`src/rtl/systolic_skew_feeder.sv`:
```
// systolic_skew_feeder
//   Buffers one tile of row vectors (LANES words per row, up to DEPTH rows)
//   and replays it onto the systolic array edge with diagonal skew: lane i
//   runs i cycles behind lane 0. Idle, hold and out-of-range beats drive
//   zeros, so a PE fed by them leaves its accumulator unchanged.
//
// Ports
//   clk        rising-edge clock
//   reset      synchronous, active-high reset (abandons any tile in flight)
//   s_valid    upstream row vector valid
//   s_ready    feeder can accept a row (IDLE/LOAD only)
//   s_data     row vector, lane i at [i*WIDTH +: WIDTH]
//   s_last     final row of the tile
//   hold       stall request, freezes the feed sequence while in FEED
//   out_data   skewed lane words to the array edge, packed like s_data
//   out_valid  out_data is a live sequence beat
//   out_first  first live beat of a tile
//   done       one-cycle pulse after the final beat of a tile
module systolic_skew_feeder #(
   parameter int WIDTH = 16,
   parameter int LANES = 4,
   parameter int DEPTH = 8
) (
   input  logic                   clk,
   input  logic                   reset,
   input  logic                   s_valid,
   output logic                   s_ready,
   input  logic [LANES*WIDTH-1:0] s_data,
   input  logic                   s_last,
   input  logic                   hold,
   output logic [LANES*WIDTH-1:0] out_data,
   output logic                   out_valid,
   output logic                   out_first,
   output logic                   done
);

   localparam int CW = $clog2(DEPTH + LANES);

   typedef enum logic [1:0] {
      IDLE,
      LOAD,
      FEED,
      DONE
   } state_t;

   state_t                 state_reg;
   logic [CW-1:0]          l_reg;
   logic [CW-1:0]          t_reg;
   logic                   s_ready_reg;
   logic [LANES*WIDTH-1:0] out_data_reg;
   logic                   out_valid_reg;
   logic                   out_first_reg;
   logic                   done_reg;

   // Every lane reads a different row in the same cycle, so the tile lives
   // in a plain register array rather than a single-port RAM.
   logic [LANES*WIDTH-1:0] buf_mem [DEPTH];
   logic [LANES*WIDTH-1:0] skew_next;

   logic accept;
   logic load_end;
   logic last_beat;

   assign accept    = s_valid && s_ready_reg;
   // A full buffer ends the tile even without s_last.
   assign load_end  = s_last || (l_reg + CW'(1) == CW'(DEPTH));
   assign last_beat = (t_reg == l_reg + CW'(LANES - 2));

   always_ff @(posedge clk) begin
      for (int r = 0; r < DEPTH; r++) begin
         if (accept && l_reg == CW'(r)) begin
            buf_mem[r] <= s_data;
         end
      end
   end

   // Lane gi shows row t-gi when 0 <= t-gi < L. Matching t against r+gi
   // avoids an unsigned subtraction that could wrap.
   generate
      for (genvar gi = 0; gi < LANES; gi++) begin : g_lane
         logic [WIDTH-1:0] lane_word;

         always_comb begin
            lane_word = '0;
            for (int r = 0; r < DEPTH; r++) begin
               if (l_reg > CW'(r) && t_reg == CW'(r + gi)) begin
                  lane_word = buf_mem[r][gi*WIDTH +: WIDTH];
               end
            end
         end

         assign skew_next[gi*WIDTH +: WIDTH] = lane_word;
      end
   endgenerate

   always_ff @(posedge clk) begin
      if (reset) begin
         state_reg     <= IDLE;
         l_reg         <= '0;
         t_reg         <= '0;
         s_ready_reg   <= 1'b0;
         out_data_reg  <= '0;
         out_valid_reg <= 1'b0;
         out_first_reg <= 1'b0;
         done_reg      <= 1'b0;
      end else begin
         done_reg <= 1'b0;
         case (state_reg)
            IDLE, LOAD: begin
               out_data_reg  <= '0;
               out_valid_reg <= 1'b0;
               out_first_reg <= 1'b0;
               s_ready_reg   <= 1'b1;
               if (accept) begin
                  l_reg <= l_reg + CW'(1);
                  if (load_end) begin
                     state_reg   <= FEED;
                     s_ready_reg <= 1'b0;
                  end else begin
                     state_reg <= LOAD;
                  end
               end
            end

            FEED: begin
               s_ready_reg <= 1'b0;
               if (hold) begin
                  out_data_reg  <= '0;
                  out_valid_reg <= 1'b0;
                  out_first_reg <= 1'b0;
               end else begin
                  out_data_reg  <= skew_next;
                  out_valid_reg <= 1'b1;
                  out_first_reg <= (t_reg == '0);
                  t_reg         <= t_reg + CW'(1);
                  if (last_beat) begin
                     state_reg <= DONE;
                  end
               end
            end

            DONE: begin
               done_reg      <= 1'b1;
               out_data_reg  <= '0;
               out_valid_reg <= 1'b0;
               out_first_reg <= 1'b0;
               l_reg         <= '0;
               t_reg         <= '0;
               s_ready_reg   <= 1'b1;
               state_reg     <= IDLE;
            end

            default: begin
               state_reg <= IDLE;
            end
         endcase
      end
   end

   assign s_ready   = s_ready_reg;
   assign out_data  = out_data_reg;
   assign out_valid = out_valid_reg;
   assign out_first = out_first_reg;
   assign done      = done_reg;

endmodule

```
`config.mk`:
```
export PLATFORM = asap7
export DESIGN_NAME = systolic_skew_feeder
export DESIGN_NICKNAME = d
export VERILOG_FILES = /design/src/rtl/systolic_skew_feeder.sv
export SDC_FILE = /design/constraint.sdc
export NUM_CORES = 1
export LEC_CHECK = 0
export CAP_MARGIN = 20
export CORE_MARGIN = 1.2
export CORE_UTILIZATION = 46
export CORNER = WC
export DETAILED_ROUTE_END_ITERATION = 16
export DONT_BUFFER_PORTS = 1
export PLACE_DENSITY_LB_ADDON = 0.3
export SLEW_MARGIN = 20
export SYNTH_ARGS = -nofsm -noshare
export SYNTH_HDL_FRONTEND = slang
export SYNTH_SLANG_ARGS = --single-unit
```
`constraint.sdc`:
```
# times in ps, capacitances in fF
create_clock -name clk -period 460 [get_ports clk]
set_input_delay 23 -clock clk [delete_from_list [all_inputs] [get_ports clk]]
set_output_delay 23 -clock clk [all_outputs]
set_load 1 [all_outputs]
```
==> results of run 1 <==
==> cell families (layout without fill, tap and decap cells) <==
group / after synthesis / in the layout
buffers and inverters: 280 / 632
AOI/OAI and AO/OA: 846 / 846
and+or+nand+nor: 698 / 698
xor gates and xnor gates: 7 / 7
DFF: 590 / 590
==> final cells by class <==
class,instances,area [µm²]
clock buffer,56,14.49
inverter,92,4.112
tap,251,7.319
timing repair buffer,479,41.83
sequential,590,172.1
multi-input combinational,1551,153.7
clock inverter,5,0.6415
fill,3544,342.2
==> worst paths after layout <==
path	slack, ps	depth (start not counted)	from	to
max	-0.5	6	l_reg[3]	out_data[17]
min	9	6	s_last	state_reg[1]
min reg2reg	100	2	buf_mem[0][51]	out_data[51]
max reg2reg	-0.5	6	l_reg[3]	out_data[17]
==> synth_stat cells (27+ instances only) <==
cell | n | area share
OR2x2 | 35 | 0.0089
AOI21x1 | 49 | 0.017
OR3x1 | 33 | 0.0084
OAI22x1 | 33 | 0.014
OA211x2 | 51 | 0.017
BUFx2 | 160 | 0.034
DFFHQNx1 | 590 | 0.50
OA222x2 | 27 | 0.014
AO21x1 | 527 | 0.13
OA22x2 | 96 | 0.041
NOR2x1 | 530 | 0.13
INVx1 | 89 | 0.011
==> stage by stage <==
| step | hold WS [ps] | setup TNS, ps |
|---|---|---|
| 2_1_floorplan | 35.73 | 0 |
| 3_3_place_gp | 21.85 | 0 |
| 3_5_place_dp | 22.13 | -42.88 |
| 4_1_cts | 2.152 | 0 |
| 5_1_grt | 5.732 | -110.1 |
| 6_report | 8.516 | -0.5483 |
==> where the power goes <==
part           total (µW)  internal, µW  switching (µW)
clock                 925           516             408
sequential           1590          1480             111
combinational         355           218             133
==> routing by layer <==
metal	up-vias	routed length, µm	share of wire	global-route usage
M1	9027	-	-	-
M5	0	177	0.024	0.01733
M4	158	568	0.077	0.01904
M2	12580	2992	0.41	0.2314
M6	0	0	0	0
M7	-	0	0	0
M3	1118	3609	0.49	0.2002
==> worst reg2reg max path: stages (launching register included) <==
cell and delay [ps]:
DFFHQNx1 92, OA211x2 77, OR5x2 91, BUFx6f 42, OA22x2 46, OA211x2 57, AOI21x1 20
==> timing repair <==
| action | CTS | global route |
|---|---|---|
| setup buffers | 2 | 17 |
| setup endpoints to repair | 58 | 218 |
| gates resized for setup | 4 | 39 |
| endpoints found under the hold margin | 533 | 0 |
| pin swaps | 2 | 3 |
| hold buffers | 319 | 0 |
==> flow_summary.toml, run 1 <==
[run_status]
status = "finished with violations"
violations = "negative setup slack"

[synth]
synth_comb_area_leader = "compound AO/OA/AOI/OAI gates"
yosysSeqAreaShare = 0.5004
synth_flop_cell = "DFFHQNx1"
ys_types = 38
synth_nets = 2490
ys_ff_latch = 590
synth_compound_area_frac = 0.2608
synthArstFlopShare = 0
synthSimpleGateAreaFrac = 0.1818
ys_warn_count = 1
netlist_area_um2 = 343.8
synth.avg_cell_area_um2 = 0.1420
synth_cells = 2421
synth_xor_area_frac = 0.003266
synth-adder-area-share = 0

[critical_path]
arrival_ps = 555
startpoint_type = "register"
required_ps = 555
cp_max_fo = 16
cpLargestDelayFamily = "compound AO/OA/AOI/OAI gates"
critPathKind = "reg2reg"
cpMaxStageDelayCell = "DFFHQNx1"
crit_top_cell = "OA211x2"
end_kind = "register"
slowest_delay_ps = 92
worst-path-buf-inv = 1
crit_chain = "OA211x2 > OR5x2 > BUFx6f > OA22x2 > OA211x2 > AOI21x1"

[final_layout]
drive_gt1_frac = 0.2946
final_common_cell = "DFFHQNx1"
stdcell_count = 3024
nets = 2818
utilization = 0.5353
largest_reg_flops = 512
fin_area_um2 = 394.1
syn_to_final_growth_pct = 14.64
antenna_cells = 0
layout_common_cells = "DFFHQNx1 (589), NOR2x1 (530), AO21x1 (527), BUFx2 (380), OA22x2 (96)"

[timing]
rsz0062_at_grt = "yes"
fmax_mhz = 2171
tightest_slew_ps = 213.3
fin_crit_ps = 460.5
worst_slack_ps = -0.5483
maxSlewViolCount = 0
fin_crit_sh = 1.001
hold_viol_final = 0
setup_viol_count_final = 1
fin_skew_ps = 13.43
relSlewSlack = 0.3335

[global_route]
grt_pass1_vias = 21360
grt_start_max_net_pins = 50
overflow = 0
grt_first_pass_wirelength_um = 11270
track_usage = 0.09625

[die]
rows = 100
coreArea_um2 = 736.3
initial_utilization = 0.4669
die_width_um = 29.74
die_y_um = 29.74
die_area_um2 = 884.3
ios = 137

[routing]
drc = 0
wl_per_cell_um = 2.430
first_iter_violations = 536
via_count = 22880
ant_nets = 0
drt_pass1_iterations = 4
routed_via_density = 7.566
routed_wl_um = 7347

[pwr]
ir_worst_vdd_mv = 5.038
p_leak_uw = 5.362
finalPower_uw = 2868
p_per_area_mw_per_mm2 = 7276

[cts]
clk_latency_ps = 134
clk_pin_slew_ps = 23
h-tree-depth = 2
tritoncts = "built"
numCtsBuffers = 35
cts_root_buf = "BUFx8"
cts_buffer_depth = 3
cts_sinks = 590

[place]
dp.cells = 2625
dpl_worst_slack_ps = -6.977
dp_hpwl_um = 4777
place_area_um2 = 352.2
gp_congestion = 0.5553
portBuffers = 0

[min_path]
hold_class = "in2reg"

[flow_run]
max-cap-violations = 0
No activity file was read; power rests on OpenSTA's default activity.
==> inputs of run 2 (changes only) <==
--- a/config.mk
+++ b/config.mk
@@ -5,6 +5,7 @@
 export SDC_FILE = /design/constraint.sdc
 export NUM_CORES = 1
 export LEC_CHECK = 0
+export ABC_AREA = 1
 export CAP_MARGIN = 20
 export CORE_MARGIN = 1.2
 export CORE_UTILIZATION = 46
==> run 2 against run 1 <==
  * The run now ends clean
  * Total power fell by 2.7%
  * Sequential power fell by 3%
  * Combinational power fell by 7.3%
  * Via count rose by 12%
  * Final cell count rose by 20%
  * Critical path depth rose by 1
  * Synthesized cell count rose by 24%
  * Non-clock buffer count fell by 1
  * Critical path type unchanged
  * Largest power group unchanged
  * Highest routed layer unchanged
==> flow_summary.toml, run 2 <==
[pwr]
p_per_area_mw_per_mm2 = 6274
p_leak_uw = 5.748
finalPower_uw = 2790
ir_worst_vdd_mv = 2.817

[place]
dp_hpwl_um = 5546
dp.cells = 3247
gp_congestion = 0.5512
dpl_worst_slack_ps = -10.96
portBuffers = 0

[run_status]
status = "complete, no violations"

[synth]
synth_area_leaders = "DFFHQNx1 (44%), NOR2x1 (14%), AO21x1 (9.9%)"
ys_types = 28
synth_cells = 3011
synth.avg_cell_area_um2 = 0.1311
ys_ff_latch = 590
synth_top_area_share = 0.4358
yosys.area.top_type = "DFFHQNx1"
synth_nets = 3080
yosysSeqAreaShare = 0.4358
netlist_area_um2 = 394.8
synth_flop_cell = "DFFHQNx1"
synth.most_common_cell = "NOR2x1"
synthArstFlopShare = 0
ys_warn_count = 1
synth_commonest_cells = "NOR2x1 (611), DFFHQNx1 (590), AO21x1 (448), INVx1 (405), NAND3x1 (183)"

[critical_path]
required_ps = 579
end_kind = "register"
cp_max_fo = 56
rrSetupSlack_ps = 5
reg2regPathDepth = 7
r2r-start = "l_reg[1]"
startpoint_type = "register"
critPathKind = "reg2reg"
r2r_end = "buf_mem[0][71]"
arrival_ps = 574

[die]
die_area_mm2 = 0.001005
initial_utilization = 0.4678
coreArea_um2 = 844.0
die_y_um = 31.70
ios = 137
die_width_um = 31.70
rows = 107

[final_layout]
antenna_cells = 0
largest_reg_flops = 512
register_area_um2 = 172.0
nets = 3416
layout_common_cells = "NOR2x1 (608), DFFHQNx1 (590), AO21x1 (448), INVx1 (404), BUFx2 (358)"
stdcell_count = 3639
final_common_cell = "NOR2x1"
fillCellCount = 4100
syn_to_final_growth_pct = 12.64
multi_input_area_um2 = 189.6
drive_gt1_frac = 0.2118

[cts]
clk_latency_ps = 132
cts_sinks = 590
h-tree-depth = 2
cts_root_buf = "BUFx8"
tritoncts = "built"
numCtsBuffers = 35
clk_pin_slew_ps = 25
cts_buffer_depth = 3

[timing]
fmax_mhz = 2197
maxSlewViolCount = 0
fin_crit_sh = 0.9896
relSlewSlack = 0.3876
fin_crit_ps = 455.2
setup_viol_count_final = 0
fin_skew_ps = 12.07
hold_viol_final = 0
tightest_slew_ps = 196.0
worst_slack_ps = 4.791

[routing]
via_count = 25560
routed_wl_um = 8231
wirelength_m2_um = 3341
wl_m4_um = 545
ant_nets = 0
wl_per_cell_um = 2.262
drc = 0
dr_wl_m3_um = 4171
routed_via_density = 7.024
drt_pass1_iterations = 7
routed.top_layer = "M5"
first_iter_violations = 474

[flow_run]
max-cap-violations = 0

[global_route]
track_usage = 0.09739
grt_first_pass_wirelength_um = 12690
grt_start_max_net_pins = 57
overflow = 0
grt_pass1_vias = 23970

[min_path]
min_to = "state_reg[1]"
min_path_cells = 6
hp-start = "s_last"
hold_class = "in2reg"
## run 2: changes by cell type after synthesis, moves of 32 or more
cell | previous run | this run
NAND2x1 | 14 | 143
INVx1 | 89 | 405
AOI211x1 | 0 | 32
OR2x2 | 35 | 0
AND2x2 | 18 | 55
BUFx2 | 160 | 101
AO21x1 | 527 | 448
OA22x2 | 96 | 0
NOR2x1 | 530 | 611
NAND3x1 | 1 | 183
NOR3x1 | 0 | 43
OAI21x1 | 8 | 44
OA21x2 | 12 | 77
OA211x2 | 51 | 0
## run 2: critical path: stages, from the launching register on
cell	delay, ps
DFFHQNx1	88
BUFx4f	50
INVx1	34
NOR2x1	28
AND3x1	53
BUFx10	50
NOR2x1	43
AO21x1	40
## run 2: through the flow
| step | util | hold WS, ps | setup TNS, ps | area [µm²] |
|---|---|---|---|---|
| after global placement | 0.4777 | 21.11 | 0 | 403.2 |
| after global routing | 0.5269 | 7.377 | -53.72 | 444.7 |
| after detailed placement | 0.4777 | 20.94 | -219.6 | 403.2 |
| final | 0.5269 | 10.68 | 0 | 444.7 |
| after CTS | 0.5242 | 3.891 | -0.5567 | 442.4 |
| after floorplan | - | 18.30 | 0 | 394.8 |
## run 2: cell type report
type | count | share of cell area
Clock buffer | 56 | 0.03193
Clock inverter | 5 | 0.001541
Inverter | 412 | 0.04095
Multi-Input combinational cell | 1830 | 0.4263
Sequential cell | 590 | 0.3869
Tap cell | 268 | 0.01757
Timing Repair Buffer | 478 | 0.09481
## run 2: report_power, final
part           internal [µW]  switching (µW)
clock                    504             417
sequential              1430             110
combinational            191             134
## run 2: logic make-up (layout without fill, tap and decap cells)
kind of cell,Yosys count,count (layout),share of synthesized area
DFF,590,590,0.4358
and+or+nand+nor,1092,1093,0.2879
xor gates and xnor gates,3,3,0.001219
AOI/OAI and AO/OA,734,734,0.1896
buffers and inverters,592,951,0.08549
## run 2: how the worst max path moves through the flow
stage | endpoint | startpoint | slack (ps) | cells after the start
2_1_floorplan | out_data[33] | t_reg[1] | 0.5 | 10
3_3_place_gp | out_data[48] | t_reg[0] | 0.4 | 8
3_5_place_dp | out_data[56] | l_reg[2] | -11 | 8
4_1_cts | out_data[44] | t_reg[3] | -0.6 | 8
5_1_grt | buf_mem[0][71] | l_reg[1] | -9 | 7
6_report | buf_mem[0][71] | l_reg[1] | 5 | 7
## run 2: per-layer routing
layer / track usage / up-vias
M1: - / 10220
M5: 0.01490 / 0
M6: 0 / 0
M4: 0.01332 / 151
M2: 0.2320 / 14170
M3: 0.2097 / 1023
M7: 0 / -
## run 2: timing repair
| item | in CTS | in global routing |
|---|---|---|
| hold buffers | 307 | 0 |
| resized for setup | 4 | 36 |
| gates cloned | 0 | 1 |
| setup buffers | 14 | 9 |
| setup endpoints to repair | 56 | 141 |
| pin swaps | 7 | 5 |
| hold endpoints to repair | 533 | 0 |
==> inputs of run 3 (changes only) <==
==> constraint.sdc (replaced) <==
# times in ps, capacitances in fF
create_clock -name clk -period 500 [get_ports clk]
set_input_delay 25 -clock clk [delete_from_list [all_inputs] [get_ports clk]]
set_output_delay 25 -clock clk [all_outputs]
set_load 1 [all_outputs]
==> run 3 against run 2 <==
  * Highest routed layer unchanged
  * Largest power group unchanged
  * Non-clock buffer count up 14
  * Register-to-register slack better by 5 ps
  * Sequential power down 8%
  * Global-route usage up 0.11 points
  * Largest cell class unchanged
  * Final cell count up 0.38%
==> flow_summary.toml, run 3 (synthesis results as in run 2) <==
[run_status]
status = "complete, no violations"

[pwr]
intPower_uw = 1990
p_sw_uw = 618.7
p_per_area_mw_per_mm2 = 5899
power_frac_seq = 0.542
finalPower_uw = 2614
clock_power_share = 0.333
p_leak_uw = 5.563
switching_share = 0.2367
combPwrFrac = 0.125
ir_worst_vdd_mv = 2.782

[die]
initial_utilization = 0.4678
die_width_um = 31.70
die_area_mm2 = 0.001005
ios = 137
coreArea_um2 = 844.0
rows = 107
die_y_um = 31.70

[final_layout]
syn_to_final_growth_pct = 12.23
final_common_cell = "NOR2x1"
utilization = 0.5250
largest_reg_flops = 512
nets = 3429
drive_gt1_frac = 0.2142
antenna_cells = 0
layout_common_cells = "NOR2x1 (610), DFFHQNx1 (587), AO21x1 (448), BUFx2 (416), INVx1 (405)"
stdcell_count = 3653

[timing]
fin_crit_sh = 0.9800
fmax_mhz = 2041
hold_viol_final = 0
setup_viol_count_final = 0
maxSlewViolCount = 0
tightest_slew_ps = 227.1
relSlewSlack = 0.2902
worst_slack_ps = 10.00
fin_skew_ps = 11.87
fin_crit_ps = 490.0

[cts]
h-tree-depth = 2
cts_root_buf = "BUFx8"
cts_buffer_depth = 3
clk_pin_slew_ps = 23
clk_latency_ps = 132
tritoncts = "built"
numCtsBuffers = 35
cts_sinks = 590

[routing]
ant_nets = 0
drt_pass1_iterations = 6
first_iter_violations = 502
via_count = 25740
routed_via_density = 7.046
drc = 0
wl_per_cell_um = 2.265
routed_wl_um = 8274

[global_route]
grt_use_m4 = 0.01526
overflow = 0
grt_start_max_net_pins = 61
grt_use_m2 = 0.2375
grt_pass1_vias = 24100
grt_first_pass_wirelength_um = 12780
m3_usage = 0.2090
gr-max-usage-layer = "M2"
track_usage = 0.09853

[critical_path]
startpoint_type = "register"
worst-path-buf-inv = 3
critPathKind = "reg2reg"
cpMaxStageDelayCell = "DFFHQNx2"
cpLargestDelayFamily = "simple AND/OR/NAND/NOR gates"
required_ps = 599
cp_max_fo = 16
crit_top_cell = "NAND2x2"
arrival_ps = 589
crit_chain = "NAND2x2 > INVx5 > NAND2x2 > BUFx5 > NAND2x2 > BUFx6f > OAI22x1 > NOR2x1 > AOI21x1"
end_kind = "register"
slowest_delay_ps = 117

[place]
gp_congestion = 0.5604
portBuffers = 0
dpl_worst_slack_ps = 5.587
dp_hpwl_um = 5398
dp.cells = 3203

[flow_run]
max-cap-violations = 0

[min_path]
hold_class = "in2reg"
## run 3: path summary, 6_finish.rpt
check | from | end | slack (ps) | cells past startpoint
worst max register to register | l_reg[3] | out_data[29] | 10 | 9
worst min register to register | buf_mem[1][68] | buf_mem[1][68] | 98 | 2
worst max-delay path | l_reg[3] | out_data[29] | 10 | 9
worst min-delay path | s_last | state_reg[1] | 10 | 6
## run 3: layout make-up
type / instances / area (µm²)
Timing Repair Buffer: 492 / 40.07
Sequential cell: 590 / 172.1
Fill cell: 4095 / 400.9
Clock inverter: 6 / 1.152
Multi-Input combinational cell: 1829 / 189.2
Tap cell: 268 / 7.815
Clock buffer: 56 / 14.59
Inverter: 412 / 18.20
## run 3: repair_timing
action	CTS	global route
hold buffers	372	0
setup endpoints to repair	13	58
setup buffers	4	12
gates resized for setup	1	6
hold endpoints to repair	526	0
pin swaps	3	3
## run 3: stage by stage
| step | hold WS (ps) | area [µm²] | setup TNS [ps] |
|---|---|---|---|
| CTS | 3.728 | 441.6 | 0 |
| global placement | 23.06 | 398.1 | 0 |
| floorplan | 20.30 | 394.8 | 0 |
| finish | 9.769 | 443.1 | 0 |
| detailed placement | 22.87 | 398.1 | 0 |
| global route | 5.943 | 443.1 | -11.27 |
## run 3: per-layer routing
layer / routed length, µm / up-vias
M2: 3357 / 14250
M4: 622 / 152
M5: 169 / 0
M6: 0 / 0
M7: 0 / -
M1: - / 10250
M3: 4125 / 1097
## run 3: power by group through the flow
stage | sequential, µW | combinational (µW) | clock, µW
floorplan | 1440 | 234 | 0
global placement | 1450 | 246 | 0
detailed placement | 1450 | 249 | 0
CTS | 1420 | 324 | 881
global route | 1420 | 344 | 912
finish | 1420 | 326 | 871
## run 3: worst min-delay path: stages
cell and delay [ps]:
BUFx2 27, NOR2x1 16, BUFx2 25, NAND2x1 14, AND3x1 25, AND2x2 29
